[src/rtl/psw_input_conditioner.sv]
// Synchronises/debounces the push-button and switch bank; one captured digit per clean press on valid/ready.
// Latency: digit_valid rises DEBOUNCE_CYCLES+2 edges after the press is first sampled; a capture while a digit is pending and ready is low is dropped and flags overrun.
module psw_input_conditioner #(
    parameter int DEBOUNCE_CYCLES = 500000,
    parameter bit KEY_ACTIVE_LOW  = 1'b1,
    parameter int DIGIT_W         = 4
) (
    input  logic               MAX10_CLK1_50,
    input  logic               rst,
    input  logic               key_raw,
    input  logic [DIGIT_W-1:0] sw_raw,
    input  logic               digit_ready,
    input  logic               clr_overrun,
    output logic [DIGIT_W-1:0] digit,
    output logic               digit_valid,
    output logic               key_pressed,
    output logic               overrun,
    output logic [1:0]         db_state
);

    localparam int              CNT_W   = $clog2(DEBOUNCE_CYCLES + 1);
    localparam logic [CNT_W-1:0] CNT_MAX = CNT_W'(DEBOUNCE_CYCLES);
    localparam logic [CNT_W-1:0] CNT_ONE = CNT_W'(1);

    localparam logic [1:0] RELEASED     = 2'd0;
    localparam logic [1:0] PRESS_PEND   = 2'd1;
    localparam logic [1:0] HELD         = 2'd2;
    localparam logic [1:0] RELEASE_PEND = 2'd3;

    localparam logic KEY_IDLE = KEY_ACTIVE_LOW;

    logic               key_s1, key_s2, key_sync;
    logic [DIGIT_W-1:0] sw_s1, sw_s2;
    logic [1:0]         arm_pipe;
    logic               armed;
    logic [1:0]         state, state_nxt;
    logic [CNT_W-1:0]   cnt, cnt_nxt;
    logic               capture;
    logic               xfer;

    assign key_sync = key_s2 ^ KEY_ACTIVE_LOW;

    // A press still held across reset must be released before it can count again;
    // arm_pipe waits until the synchroniser carries post-reset samples.
    always_ff @(posedge MAX10_CLK1_50) begin
        if (rst) begin
            key_s1   <= KEY_IDLE;
            key_s2   <= KEY_IDLE;
            sw_s1    <= '0;
            sw_s2    <= '0;
            arm_pipe <= 2'b00;
            armed    <= 1'b0;
        end else begin
            key_s1   <= key_raw;
            key_s2   <= key_s1;
            sw_s1    <= sw_raw;
            sw_s2    <= sw_s1;
            arm_pipe <= {arm_pipe[0], 1'b1};
            if (arm_pipe[1] && !key_sync) begin
                armed <= 1'b1;
            end
        end
    end

    always_comb begin
        state_nxt = state;
        cnt_nxt   = cnt;
        capture   = 1'b0;
        case (state)
            RELEASED: begin
                if (armed && key_sync) begin
                    state_nxt = PRESS_PEND;
                    cnt_nxt   = CNT_ONE;
                end
            end
            PRESS_PEND: begin
                if (!key_sync) begin
                    state_nxt = RELEASED;
                    cnt_nxt   = '0;
                end else if (cnt >= CNT_MAX) begin
                    state_nxt = HELD;
                    cnt_nxt   = '0;
                    capture   = 1'b1;
                end else begin
                    cnt_nxt = cnt + CNT_ONE;
                end
            end
            HELD: begin
                if (!key_sync) begin
                    state_nxt = RELEASE_PEND;
                    cnt_nxt   = CNT_ONE;
                end
            end
            RELEASE_PEND: begin
                if (key_sync) begin
                    state_nxt = HELD;
                    cnt_nxt   = '0;
                end else if (cnt >= CNT_MAX) begin
                    state_nxt = RELEASED;
                    cnt_nxt   = '0;
                end else begin
                    cnt_nxt = cnt + CNT_ONE;
                end
            end
        endcase
    end

    assign xfer = digit_valid && digit_ready;

    always_ff @(posedge MAX10_CLK1_50) begin
        if (rst) begin
            state       <= RELEASED;
            cnt         <= '0;
            digit       <= '0;
            digit_valid <= 1'b0;
            overrun     <= 1'b0;
        end else begin
            state <= state_nxt;
            cnt   <= cnt_nxt;
            if (capture) begin
                if (!digit_valid || digit_ready) begin
                    digit       <= sw_s2;
                    digit_valid <= 1'b1;
                end
            end else if (xfer) begin
                digit_valid <= 1'b0;
            end
            // A drop on the same edge as a clear leaves the flag set.
            if (capture && digit_valid && !digit_ready) begin
                overrun <= 1'b1;
            end else if (clr_overrun) begin
                overrun <= 1'b0;
            end
        end
    end

    assign key_pressed = state[1];
    assign db_state    = state;

endmodule

[config.mk]
export PLATFORM = asap7
export DESIGN_NAME = psw_input_conditioner
export DESIGN_NICKNAME = d
export VERILOG_FILES = /design/src/rtl/psw_input_conditioner.sv
export SDC_FILE = /design/constraint.sdc
export NUM_CORES = 1
export LEC_CHECK = 0
export BUFFER_PORTS_ARGS = -buffer_cell BUFx2_ASAP7_75t_R
export CAP_MARGIN = 20
export CORE_ASPECT_RATIO = 1.75
export CORE_MARGIN = 3
export CORE_UTILIZATION = 55
export CORNER = BC
export DETAILED_ROUTE_END_ITERATION = 12
export GPL_TIMING_DRIVEN = 0
export HOLD_SLACK_MARGIN = 5.0
export PLACE_DENSITY = 0.75
export SYNTH_ARGS = -nofsm -noshare
export SYNTH_HDL_FRONTEND = slang
export SYNTH_SLANG_ARGS = --single-unit
[constraint.sdc]
# times in ps, capacitances in fF
create_clock -name MAX10_CLK1_50 -period 250 [get_ports MAX10_CLK1_50]
set_input_delay 62.5 -clock MAX10_CLK1_50 [delete_from_list [all_inputs] [get_ports MAX10_CLK1_50]]
set_output_delay 62.5 -clock MAX10_CLK1_50 [all_outputs]
set_load 10 [all_outputs]
[asap7_excerpts/config.mk]
# Excerpt of asap7/config.mk
# The design's config.mk overrides what is set with ?=.
export DONT_USE_CELLS          = *x1p*_ASAP7* *xp*_ASAP7*
export DONT_USE_CELLS          += SDF* ICG*
export MIN_ROUTING_LAYER       ?= M2
export MIN_CLK_ROUTING_LAYER   ?= M4
export MAX_ROUTING_LAYER       ?= M7
[asap7_excerpts/tech.lef]
# Excerpt of asap7/lef/asap7_tech_1x_201209.lef
LAYER M2
  TYPE ROUTING ;
  DIRECTION HORIZONTAL ;
  WIDTH 0.018 ;
  PITCH 0.045 0.036 ;
END M2
LAYER M3
  TYPE ROUTING ;
  DIRECTION VERTICAL ;
  PITCH 0.036 ;
  WIDTH 0.018 ;
END M3
LAYER M4
  TYPE ROUTING ;
  DIRECTION HORIZONTAL ;
  PITCH 0.048 ;
  WIDTH 0.024 ;
END M4
LAYER M5
  TYPE ROUTING ;
  DIRECTION VERTICAL ;
  PITCH 0.048 ;
  WIDTH 0.024 ;
END M5
LAYER M6
  TYPE ROUTING ;
  DIRECTION HORIZONTAL ;
  PITCH 0.064 ;
  WIDTH 0.032 ;
END M6
LAYER M7
  TYPE ROUTING ;
  DIRECTION VERTICAL ;
  PITCH 0.064 ;
  WIDTH 0.032 ;
  TYPE ROUTING ;
  DIRECTION VERTICAL ;
END M7
# Excerpt of asap7/lef/asap7sc7p5t_28_R_1x_220121a.lef
SITE asap7sc7p5t
  CLASS CORE ;
  SIZE 0.054 BY 0.270 ;
END asap7sc7p5t
[asap7_excerpts/setRC.tcl]
# Excerpt of asap7/setRC.tcl
# kohm/um and fF/um, for estimates until the routed wires are extracted.
set_layer_rc -layer M2 -resistance 4.62311E-02 -capacitance 1.84542E-01
set_layer_rc -layer M3 -resistance 3.63251E-02 -capacitance 1.53955E-01
set_layer_rc -layer M4 -resistance 2.03083E-02 -capacitance 1.89434E-01
set_layer_rc -layer M5 -resistance 1.93005E-02 -capacitance 1.71593E-01
set_layer_rc -layer M6 -resistance 1.18619E-02 -capacitance 1.76146E-01
set_layer_rc -layer M7 -resistance 1.25311E-02 -capacitance 1.47030E-01
set_wire_rc -signal -resistance 3.23151E-02 -capacitance 1.73323E-01
set_wire_rc -clock -resistance 5.13971E-02 -capacitance 1.44549E-01
[asap7_excerpts/cells.lib]
/* Parts of the Liberty data used for synthesis and timing (excerpt, values as in the source).
   Cells: for some kinds of gate, the type with the most total area after synthesis of the first
   run. It also covers part of the worst setup path after layout of the first run. Delay tables are
   given for some arcs of that path, cut to the rows and columns near its slews and loads. The other
   tables are samples, cut to their first index points. Units and nominal conditions, the same in
   each file, are given once. Everything else is left out. */
/* asap7/lib/NLDM/asap7sc7p5t_AO_RVT_FF_nldm_211120.lib.gz */
library (asap7sc7p5t_AO_RVT_FF_nldm_211120) {
  delay_model : table_lookup;
  capacitive_load_unit (1,ff);
  leakage_power_unit : "1pW";
  time_unit : "1ps";
  voltage_unit : "1V";
  nom_temperature : 0;
  nom_voltage : 0.77;
  operating_conditions (PVT_0P77V_0C) {
    process : 1;
    temperature : 0;
    voltage : 0.77;
  }
  lu_table_template (delay_template_7x7_x1) {
    variable_1 : input_net_transition;
    variable_2 : total_output_net_capacitance;
  }
  cell (AOI21x1_ASAP7_75t_R) {
    area : 0.11664;
    pin (Y) {
      direction : output;
      function : "(!A1 * !B) + (!A2 * !B)";
      max_capacitance : 23.04;
      timing () {
        related_pin : "A2";
        timing_sense : negative_unate;
        timing_type : combinational;
        cell_rise (delay_template_7x7_x1) {
          index_1 ("10, 20");
          index_2 ("0.36, 0.72, 1.44, 2.88");
          values ( \
            "7.76555, 8.77546, 10.6628, 14.3608", \
            "9.39493, 10.5845, 12.7651, 16.7629" \
          );
        }
      }
    }
    pin (A1) {
      direction : input;
      capacitance : 1.23979;
    }
    pin (A2) {
      direction : input;
      capacitance : 1.08977;
    }
    pin (B) {
      direction : input;
      capacitance : 1.24162;
    }
  }
  cell (AOI221x1_ASAP7_75t_R) {
    area : 0.20412;
    leakage_power () {
      value : 61.2019;
    }
    pin (Y) {
      direction : output;
      function : "(!A1 * !B1 * !C) + (!A1 * !B2 * !C) + (!A2 * !B1 * !C) + (!A2 * !B2 * !C)";
      max_capacitance : 46.08;
    }
    pin (A1) {
      direction : input;
      capacitance : 0.975663;
    }
    pin (A2) {
      direction : input;
      capacitance : 0.929709;
    }
    pin (B1) {
      direction : input;
      capacitance : 0.978058;
    }
    pin (B2) {
      direction : input;
      capacitance : 0.937198;
    }
    pin (C) {
      direction : input;
      capacitance : 0.953341;
    }
  }
}
/* asap7/lib/NLDM/asap7sc7p5t_INVBUF_RVT_FF_nldm_220122.lib.gz */
library (asap7sc7p5t_INVBUF_RVT_FF_nldm_211120) {
  lu_table_template (delay_template_7x7_x1) {
    variable_1 : input_net_transition;
    variable_2 : total_output_net_capacitance;
  }
  cell (BUFx6f_ASAP7_75t_R) {
    area : 0.1458;
    pin (Y) {
      direction : output;
      function : "A";
      max_capacitance : 184.32;
      timing () {
        related_pin : "A";
        timing_sense : positive_unate;
        timing_type : combinational;
        cell_fall (delay_template_7x7_x1) {
          index_1 ("10, 20");
          index_2 ("2.88, 5.76, 11.52");
          values ( \
            "13.3651, 14.9841, 17.745", \
            "16.4406, 18.0847, 20.795" \
          );
        }
      }
    }
    pin (A) {
      direction : input;
      capacitance : 1.33316;
    }
  }
}
/* asap7/lib/NLDM/asap7sc7p5t_SIMPLE_RVT_FF_nldm_211120.lib.gz */
library (asap7sc7p5t_SIMPLE_RVT_FF_nldm_250407) {
  lu_table_template (delay_template_7x7) {
    variable_1 : input_net_transition;
    variable_2 : total_output_net_capacitance;
  }
  power_lut_template (power_template_7x7) {
    variable_1 : input_transition_time;
    variable_2 : total_output_net_capacitance;
  }
  cell (AND2x2_ASAP7_75t_R) {
    area : 0.08748;
    cell_leakage_power : 91.3895;
    leakage_power () {
      value : 91.3895;
    }
    pin (Y) {
      direction : output;
      function : "(A * B)";
      max_capacitance : 92.16;
      internal_power () {
        related_pin : "B";
        rise_power (power_template_7x7) {
          index_1 ("5, 10");
          index_2 ("1.44, 2.88, 5.76");
          values ( \
            "0.577474, 0.596758, 0.615319", \
            "0.568742, 0.585598, 0.606037" \
          );
        }
      }
    }
    pin (A) {
      direction : input;
      capacitance : 0.565527;
    }
    pin (B) {
      direction : input;
      capacitance : 0.577011;
    }
  }
  cell (OR3x1_ASAP7_75t_R) {
    area : 0.08748;
    pin (Y) {
      direction : output;
      function : "(A) + (B) + (C)";
      max_capacitance : 46.08;
      timing () {
        related_pin : "C";
        timing_sense : positive_unate;
        timing_type : combinational;
        cell_fall (delay_template_7x7) {
          index_1 ("20, 40, 80");
          index_2 ("0.72, 1.44, 2.88, 5.76");
          values ( \
            "22.3352, 24.8895, 29.1497, 36.5426", \
            "24.8863, 27.5249, 31.9081, 39.4055", \
            "28.8688, 31.6153, 36.1276, 43.787" \
          );
        }
      }
    }
    pin (A) {
      direction : input;
      capacitance : 0.653695;
    }
    pin (B) {
      direction : input;
      capacitance : 0.613187;
    }
    pin (C) {
      direction : input;
      capacitance : 0.646268;
    }
  }
  cell (OR3x2_ASAP7_75t_R) {
    area : 0.10206;
    pin (Y) {
      direction : output;
      function : "(A) + (B) + (C)";
      max_capacitance : 92.16;
      timing () {
        related_pin : "C";
        timing_sense : positive_unate;
        timing_type : combinational;
        cell_fall (delay_template_7x7) {
          index_1 ("20, 40");
          index_2 ("1.44, 2.88");
          values ( \
            "27.023, 29.9376", \
            "29.9781, 32.9546" \
          );
        }
      }
    }
    pin (A) {
      direction : input;
      capacitance : 0.654571;
    }
    pin (B) {
      direction : input;
      capacitance : 0.613134;
    }
    pin (C) {
      direction : input;
      capacitance : 0.643408;
    }
  }
  cell (OR4x1_ASAP7_75t_R) {
    area : 0.10206;
    pin (Y) {
      direction : output;
      function : "(A) + (B) + (C) + (D)";
      max_capacitance : 46.08;
      timing () {
        related_pin : "C";
        timing_sense : positive_unate;
        timing_type : combinational;
        cell_fall (delay_template_7x7) {
          index_1 ("10, 20");
          index_2 ("1.44, 2.88");
          values ( \
            "28.7735, 33.4832", \
            "30.5369, 35.2469" \
          );
        }
      }
      timing () {
        related_pin : "D";
        timing_sense : positive_unate;
        timing_type : combinational;
        cell_fall (delay_template_7x7) {
          index_1 ("10, 20");
          index_2 ("2.88, 5.76");
          values ( \
            "33.85, 41.7729", \
            "35.3639, 43.2724" \
          );
        }
      }
    }
    pin (A) {
      direction : input;
      capacitance : 0.65693;
    }
    pin (B) {
      direction : input;
      capacitance : 0.613645;
    }
    pin (C) {
      direction : input;
      capacitance : 0.612334;
    }
    pin (D) {
      direction : input;
      capacitance : 0.630443;
    }
  }
}
/* asap7/lib/NLDM/asap7sc7p5t_SEQ_RVT_FF_nldm_220123.lib */
library (asap7sc7p5t_SEQ_RVT_FF_nldm_220123) {
  lu_table_template (delay_template_7x7) {
    variable_1 : input_net_transition;
    variable_2 : total_output_net_capacitance;
  }
  power_lut_template (passive_power_template_7x1) {
    variable_1 : input_transition_time;
  }
  cell (DFFHQNx1_ASAP7_75t_R) {
    area : 0.2916;
    leakage_power () {
      value : 150.698;
    }
    pin (QN) {
      direction : output;
      function : "IQN";
      max_capacitance : 46.08;
      timing () {
        related_pin : "CLK";
        timing_sense : non_unate;
        timing_type : rising_edge;
        cell_fall (delay_template_7x7) {
          index_1 ("20, 40, 80");
          index_2 ("1.44, 2.88, 5.76");
          values ( \
            "40.0331, 45.8049, 54.6668", \
            "43.9543, 49.7248, 58.5865", \
            "49.1282, 54.8955, 63.7651" \
          );
        }
      }
    }
    pin (CLK) {
      direction : input;
      capacitance : 0.52201;
      internal_power () {
        when : "(!D * !QN)";
        fall_power (passive_power_template_7x1) {
          index_1 ("5, 10");
          values ( \
            "0.729938, 0.724046" \
          );
        }
      }
    }
    pin (D) {
      direction : input;
      capacitance : 0.62135;
    }
    ff (IQN,IQNN) {
      clocked_on : "CLK";
      next_state : "!D";
    }
  }
}
* Cells and area after synthesis of the first run, for the excerpt's cell types
** Cells by type
- DFFHQNx1 :: count 40, total area 11.664 um2
- AND2x2 :: count 11, total area 0.962 um2
- AOI221x1 :: count 4, total area 0.816 um2
- OR3x1 :: count 8, total area 0.700 um2
- OR4x1 :: count 4, total area 0.408 um2
- BUFx6f :: count 2, total area 0.292 um2
- AOI21x1 :: count 2, total area 0.233 um2
- OR3x2 :: count 2, total area 0.204 um2
- types not in the excerpt (23) :: count 93, total area 9.142 um2
- all cells :: count 166, total area 24.422 um2

* Slew, load and delay along the final worst setup path of the first run
Loads are pin plus wire capacitance. Wire resistance can move a delay away from a plain table lookup.
** Launch
- Kind :: flip-flop to flip-flop
- Launch clock arrival :: 37.8 ps
** Arc by arc
- DFFHQNx1 :: pins CLK->QN, transitions rise->fall, wire delay to the input 0.0 ps, slew at the input 25.0 ps, load 4.90 fF, cell delay 52.8 ps
- OR3x1 :: pins C->Y, transitions fall->fall, wire delay to the input 0.2 ps, slew at the input 36.0 ps, load 2.35 fF, cell delay 29.6 ps
- OR4x1 :: pins D->Y, transitions fall->fall, wire delay to the input 0.3 ps, slew at the input 17.5 ps, load 2.93 fF, cell delay 35.1 ps
- OR3x2 :: pins C->Y, transitions fall->fall, wire delay to the input 0.2 ps, slew at the input 21.8 ps, load 2.12 fF, cell delay 28.6 ps
- BUFx6f :: pins A->Y, transitions fall->fall, wire delay to the input 0.2 ps, slew at the input 12.1 ps, load 9.16 fF, cell delay 16.7 ps
- OR4x1 :: pins C->Y, transitions fall->fall, wire delay to the input 0.7 ps, slew at the input 12.5 ps, load 2.01 fF, cell delay 31.0 ps
- AOI21x1 :: pins A2->Y, transitions fall->rise, wire delay to the input 0.2 ps, slew at the input 17.1 ps, load 0.84 fF, cell delay 10.4 ps
** End of the path
- Arrival :: 243.8 ps
- Required time :: 279.8 ps
- Path slack :: 36.0 ps

==> metrics.yaml, run 1 <==
preCtsSetupSlack_ps: 37.5
place_hpwl_um: 337
fin_worst_skew_ps: 3.34
cts_hold_buf: 0
netlist_area_um2: 24.4
setup-tns-final_ps: 0
grt_remaining_overflow: 0
track_usage_pct: 3.26
antenna_cells: 0
layoutNonFillerInstCount: 253
cts-buffers-inserted: 5
wire_per_inst_um: 1.65
top_layer_used: "M5"
path_class: "reg -> reg"
ys_types: 31
drt_iter0_drc: 48
die_area_um2: 164
reg2reg_from: "cnt[5]"
p_leak_nw: 16.6
placed_cells: 245
clock.fmax_mhz: 4670
cts_sinks: 40
cts-root-buf: "BUFx2"
fp.dieH_um: 14.8
fin_crit_ps: 214
finalSetupViolCount: 0
p_total_w: 0.000437
cp-end-kind: "flop"
synth_cells: 166
place.gp.congestion: 0.485
maxCapViolations: 0
drive_above_1_share_pct: 38.7
chipWidth_um: 11.0
port_buffers: 17
viasPerCell: 5.74
grt_pass1_vias: 1505
fin_ws_ps: 36.0
clockBufferDepth: 2
rows: 31
final_nets: 199
drc: 0
critPathLaunchType: "flop"
finalCritPeriodShare_pct: 85.6
hold_depth: 1
avgSynthCellArea_um2: 0.147
cp_data_arrival_time_ps: 244
crit_fanout: 10
relSlewSlack_pct: 86.9
hold_start: "key_s1"
dr_wl_m3_um: 221
multi_input_area_um2: 11.2
dr_total_vias: 1453
peakVddDrop_uv: 6000
mostFrequentLayoutCell: "DFFHQNx1"
htree_num_levels: 2
hold_viol: 0
postCtsSetupBuffers: 0
core_um2: 41.6
status: "completed"
m4_length_um: 16
clock_latency_ps: 39
drv_slew: 0
ys_ff_latch: 40
crit_start: "cnt[5]"
wl_m2_um: 159
top_level_ports: 18
seqCellArea_um2: 11.7
start_util_pct: 58.7
syn_to_final_growth_pct: 15.5
ant_nets: 0
holdWs_ps: 31.7
hold_class: "reg -> reg"
reg2reg_depth: 6
clkTransAtPathRegs_ps: 27
synthesis.nets: 175
synth_seq_area_share_pct: 47.8
cts-resized-gates: 0
worstMarginPinSlew_ps: 42.0
firstDrtPassIters: 2
grt_max_degree: 13
cts_tree: "done"
grt_pass1_wl_um: 694
fillers: 221
required_ps: 280
rsz0062_at_grt: "no"
power.density_nw_per_um2: 15500
ys.warnings.count: 1
drt-total-wl_um: 417
layout_common_cells: "DFFHQNx1, BUFx2, INVx1, AND2x2, AND3x1"
## stage by stage
stage | util [%] | instance area, um2
after floorplan | - | 24.4
after detailed placement | 66.1 | 27.5
after global routing | 67.8 | 28.2
after CTS | 67.8 | 28.2
after global placement | 66.1 | 27.5
final | 67.8 | 28.2
## report_power, final
| part | internal (W) | total [W] | switching [W] | leakage (nW) |
|---|---|---|---|---|
| Combinational | 0.0000206 | 0.0000463 | 0.0000257 | 9.57 |
| Clock | 0.0000614 | 0.000140 | 0.0000790 | 0.538 |
| Sequential | 0.000246 | 0.000251 | 0.00000467 | 6.48 |
## cells in the mapped netlist
library cell / number / area share, %
AND5x1: 1 / 0.48
OR4x1: 4 / 1.7
DFFHQNx1: 40 / 48
BUFx6f: 2 / 1.2
OR4x2: 1 / 0.48
OA21x2: 5 / 2.1
OA31x2: 1 / 0.90
OR3x2: 2 / 0.84
NOR3x1: 4 / 2.6
AND3x2: 1 / 0.42
NAND2x1: 9 / 3.2
XOR2x2: 1 / 0.66
AO21x1: 2 / 0.72
OA211x2: 6 / 2.9
OR2x2: 6 / 2.1
NOR2x1: 8 / 2.9
AO221x1: 1 / 0.60
XNOR2x2: 2 / 1.3
OAI21x1: 6 / 2.9
AOI21x1: 2 / 0.96
AOI221x1: 4 / 3.3
OR3x4: 1 / 0.54
AND2x2: 11 / 3.9
OAI22x1: 1 / 0.60
AND3x1: 10 / 3.6
INVx1: 16 / 2.9
BUFx2: 6 / 1.8
AO31x2: 3 / 2.9
OR3x1: 8 / 2.9
BUFx4f: 1 / 0.48
AO32x1: 1 / 0.48
## worst max-delay path, cell delays in order (launching register included)
cell and delay, ps:
DFFHQNx1 53, OR3x1 30, OR4x1 35, OR3x2 29, BUFx6f 17, OR4x1 31
AOI21x1 10
## per-layer routing
metal  track usage, %  vias up
M7                  0        -
M6                  0        0
M5               1.43        0
M4              0.945       11
M3               7.31       48
M2               6.01      780
M1                  -      614
## cell type report
type                       count  share of cell area, %
clock buffer                   7                   2.38
inverter                      16                   2.48
buffer                         9                   3.00
timing repair buffer          17                   4.39
multi-input combinational    101                   39.7
clock inverter                 1                  0.258
tap                           62                   6.41
sequential                    40                   41.3
## registers in the layout (all words and copies together) (netlist names)
name	cells
key_s2	1
sw_s2	4
key_s1	1
cnt	19
digit	4
sw_s1	4
armed	1
overrun	1
digit_valid	1
arm_pipe	2
db_state	2
## cells by family after synthesis
family	share of synthesized area (%)
xor+xnor	1.97
flops	47.8
simple gates	25.7
buf+inv	6.33
compound gates	18.3
## final timing paths
path / endpoint / slack [ps]
setup reg to reg: cnt[18] / 36
hold reg to reg: key_s2 / 32
hold / removal: key_s2 / 32
setup / recovery: cnt[18] / 36
No activity file was read; power rests on OpenSTA's default activity.
==> run 2, diff against run 1 <==
CORE_MARGIN = default   (was 3)
==> run 2 against run 1 <==
Against the previous run: sequential cell count unchanged; critical path depth unchanged; total power up 6.8%; clock power up 21%; wire length down 6.2%; final area up 0.88%; hold slack worse by 0.74 ps; sequential power about the same; global-route usage up 3.6 points; largest cell class unchanged.
==> metrics.yaml, run 2 (synthesis results as in run 1) <==
status: "completed"
cts_hold_buf: 0
seq_power_share_pct: 53.7
maxCapViolations: 0
cts-resized-gates: 0
grt_remaining_overflow: 0
cts-buffers-inserted: 5
ant_nets: 0
firstDrtPassIters: 2
drive_above_1_share_pct: 38.7
path_class: "reg -> reg"
required_ps: 281
fin_crit_ps: 218
port_buffers: 17
crit_fanout: 10
drv_slew: 0
largest_reg_flops: 19
power.density_nw_per_um2: 16400
p_leak_nw: 16.8
cts_sinks: 40
fin_worst_skew_ps: 3.82
top_register: "cnt"
core_um2: 42.9
grt_pass1_vias: 1526
layout_common_cells: "DFFHQNx1, BUFx2, INVx1, AND2x2, AND3x1"
combPwrFrac_pct: 9.8
hold_viol: 0
relSlewSlack_pct: 86.8
die_area_um2: 76.1
antenna_cells: 0
cts_tree: "done"
hold_class: "in -> reg"
drc: 0
netSwitchingPower_w: 0.000116
rsz0062_at_grt: "no"
place_hpwl_um: 300
grt_max_degree: 14
grt_pass1_wl_um: 664
rows: 32
setup-tns-final_ps: 0
chipWidth_um: 7.04
htree_num_levels: 2
dr_total_vias: 1483
critPathLaunchType: "flop"
seqCellArea_um2: 11.7
clock.fmax_mhz: 4580
mostFrequentLayoutCell: "DFFHQNx1"
final_nets: 199
place.gp.congestion: 0.492
track_usage_pct: 6.83
cp_data_arrival_time_ps: 249
finalCritPeriodShare_pct: 87.4
drt-total-wl_um: 391
wire_per_inst_um: 1.53
start_util_pct: 56.9
p_int_w: 0.000352
multi_input_area_um2: 11.2
clockBufferDepth: 2
cts-root-buf: "BUFx2"
clkTransAtPathRegs_ps: 29
top_level_ports: 18
syn_to_final_growth_pct: 16.5
clock_latency_ps: 40
fp.dieH_um: 10.8
postCtsSetupBuffers: 0
drt_iter0_drc: 14
clkPwrFrac_pct: 36.5
peakVddDrop_uv: 7710
worstMarginPinSlew_ps: 42.2
sw_frac_of_total_pct: 24.7
viasPerCell: 5.82
cp-end-kind: "flop"
utilization_pct: 66.3
fillers: 229
finalSetupViolCount: 0
-- run 2: critical path, cell delays in order (launching register included) --
cell,delay [ps]
DFFHQNx1,53
OR3x1,29
OR4x1,37
OR3x2,29
BUFx6f,16
OR4x1,32
AOI21x1,10
-- run 2: layout make-up --
class	instances	area share, %
plain buffers	9	2.97
well taps	64	6.56
clock inverters	1	0.359
flip-flops and latches	40	41.0
repair buffers	17	4.35
multi-input cells	101	39.4
inverters	16	2.46
clock buffers	7	2.92
-- run 2: through the flow --
step / power [W] / worst slack, ps / hold WS, ps / std cells / instance area (um2)
after floorplan: 0.000298 / 46.5 / 30.4 / 166 / 24.4
after global placement: 0.000306 / 36.1 / 30.8 / 247 / 27.5
after detailed placement: 0.000306 / 36.0 / 31.0 / 247 / 27.5
after CTS: 0.000469 / 33.1 / 30.0 / 255 / 28.5
after global routing: 0.000476 / 25.6 / 28.3 / 255 / 28.5
final: 0.000467 / 31.5 / 31.0 / 255 / 28.5
-- run 2: final timing paths --
kind / endpoint / slack (ps) / cells after the start / startpoint
hold / removal: sw_s1[2] / 31 / 2 / sw_raw[2]
setup reg to reg: cnt[18] / 32 / 6 / cnt[5]
hold reg to reg: sw_s2[1] / 32 / 1 / sw_s1[1]
setup / recovery: cnt[18] / 32 / 6 / cnt[5]
-- run 2: power groups by stage --
| stage | registers [W] | logic (W) | clock network (W) |
|---|---|---|---|
| after floorplan | 0.000260 | 0.0000380 | 0 |
| after global placement | 0.000260 | 0.0000454 | 0 |
| after detailed placement | 0.000260 | 0.0000460 | 0 |
| after CTS | 0.000251 | 0.0000462 | 0.000172 |
| after global routing | 0.000251 | 0.0000480 | 0.000177 |
| final | 0.000251 | 0.0000460 | 0.000170 |
-- run 2: per-layer routing --
layer / track usage (%) / routed length [um]
M2: 11.3 / 125
M3: 16.8 / 232
M4: 2.41 / 22
M5: 2.27 / 10
M6: 0 / 0
M7: 0 / 0
==> run 3, diff against run 2 <==
==> constraint.sdc (replaced) <==
# times in ps, capacitances in fF
create_clock -name MAX10_CLK1_50 -period 250 [get_ports MAX10_CLK1_50]
set_input_delay 12.5 -clock MAX10_CLK1_50 [delete_from_list [all_inputs] [get_ports MAX10_CLK1_50]]
set_output_delay 12.5 -clock MAX10_CLK1_50 [all_outputs]
set_load 10 [all_outputs]
==> run 3 against run 2 <==
Against the previous run: non-clock buffer count grew 19; highest routed layer unchanged; first-iteration DRC count shrank 21%; clock power barely moved; wire length grew 2.8%; combinational power increased by 14%; utilization grew 3.2 points; register-to-register slack barely moved; die area is the same; global-route usage grew 0.27 points; total power is 1.4% higher; hold slack got worse by 24 ps; sequential power is essentially flat.
==> metrics.yaml, run 3 (synthesis results as in run 1) <==
status: "completed"
place_area_um2: 27.5
p_leak_nw: 17.7
top_level_ports: 18
seqCellArea_um2: 11.7
wire_per_inst_um: 1.47
place_hpwl_um: 300
grt_remaining_overflow: 0
grt_pass1_wl_um: 691
max_stage_delay_ps: 53
cp_slowest_cell: "DFFHQNx1"
maxCapViolations: 0
hold_class: "in -> reg"
grt_pass1_vias: 1607
netSwitchingPower_w: 0.000117
sw_frac_of_total_pct: 24.8
cts_sinks: 40
die_area_um2: 76.1
cts-root-buf: "BUFx2"
firstDrtPassIters: 2
cp_data_arrival_time_ps: 249
worstMarginPinSlew_ps: 42.3
grt_max_degree: 14
place.gp.congestion: 0.492
clock_latency_ps: 40
core_um2: 42.9
fin_ws_ps: 31.8
drt-total-wl_um: 402
p_int_w: 0.000357
required_ps: 281
fin_crit_ps: 218
crit_buf_inv: 1
clkPwrFrac_pct: 36.0
antenna_cells: 0
relSlewSlack_pct: 86.8
viasPerCell: 5.69
fillers: 227
ant_nets: 0
chipWidth_um: 7.04
finalCritPeriodShare_pct: 87.3
drc: 0
drv_slew: 0
drt_iter0_drc: 11
rsz0062_at_grt: "no"
finalInstanceArea_um2: 29.8
track_usage_pct: 7.10
dr_total_vias: 1558
drive_above_1_share_pct: 44.3
cts-resized-gates: 0
cp_cell_sequence: "OR3x1, OR4x1, OR3x2, BUFx6f, OR4x1, AOI21x1"
crit_fanout: 10
utilization_pct: 69.5
top_register: "cnt"
critPathLaunchType: "flop"
critPathMostFrequentCell: "OR4x1"
mostFrequentLayoutCell: "BUFx2"
power.density_nw_per_um2: 15900
layout_common_cells: "BUFx2, DFFHQNx1, INVx1, AND2x2, AND3x1"
largest_reg_flops: 19
port_buffers: 17
critical_path.top_delay_family: "simple AND/OR/NAND/NOR gates"
peakVddDrop_uv: 7730
path_class: "reg -> reg"
clkTransAtPathRegs_ps: 28
preCtsSetupSlack_ps: 36.0
syn_to_final_growth_pct: 22.2
finalSetupViolCount: 0
fin_worst_skew_ps: 3.67
rows: 32
cts_tree: "done"
cts-buffers-inserted: 5
multi_input_area_um2: 11.2
cp-end-kind: "flop"
htree_num_levels: 2
clockBufferDepth: 2
seq_power_share_pct: 52.9
clock.fmax_mhz: 4580
start_util_pct: 56.9
p_total_w: 0.000474
final_nets: 218
hold_viol: 0
combPwrFrac_pct: 11.1
fp.dieH_um: 10.8
setup-tns-final_ps: 0
==> run 3: cell types whose count changed in the layout (fill, tap and decap cells not counted) <==
cell / before / now
BUFx2: 28 / 47
==> run 3: cell type report <==
type | count | area share, %
sequential | 40 | 39.1
multi-input combinational | 101 | 37.6
timing repair buffer | 36 | 8.79
tap | 64 | 6.25
buffer | 9 | 2.83
clock buffer | 7 | 2.78
inverter | 16 | 2.34
clock inverter | 1 | 0.342
==> run 3: metrics by stage <==
step	cells	hold WS [ps]
after CTS	274	7.33
after detailed placement	247	26.4
after floorplan	166	9.18
final	274	7.33
after global routing	274	8.68
after global placement	247	26.3
==> run 3: routing by layer <==
layer  track usage, %  wire length [um]  vias to the layer above
M4               2.19                20                       12
M2               11.9               132                      852
M3               17.5               236                       42
M6                  0                 0                        0
M1                  -                 -                      652
M7                  0                 0                        -
M5               2.38                12                        0
==> run 3: worst min-delay path: stages <==
cell	delay [ps]
BUFx2	10
BUFx2	16
BUFx2	14
AOI221x1	8
==> run 3: final timing paths <==
kind	from	to	slack (ps)	cells after the start
max reg2reg	cnt[5]	cnt[18]	32	6
max	cnt[5]	cnt[18]	32	6
min	rst	digit[3]	7	4
min reg2reg	key_s1	key_s2	32	1
==> run 3: power groups by stage <==
stage | Combinational [W] | Clock [W] | Sequential, W
after global placement | 0.0000454 | 0 | 0.000260
after floorplan | 0.0000380 | 0 | 0.000260
after CTS | 0.0000526 | 0.000172 | 0.000251
after global routing | 0.0000548 | 0.000177 | 0.000251
final | 0.0000526 | 0.000171 | 0.000251
after detailed placement | 0.0000460 | 0 | 0.000260
==> run 3: repair_timing <==
action | in CTS | in global routing
setup buffers | 0 | 0
hold buffers | 19 | 0
endpoints found under the hold margin | 8 | 0
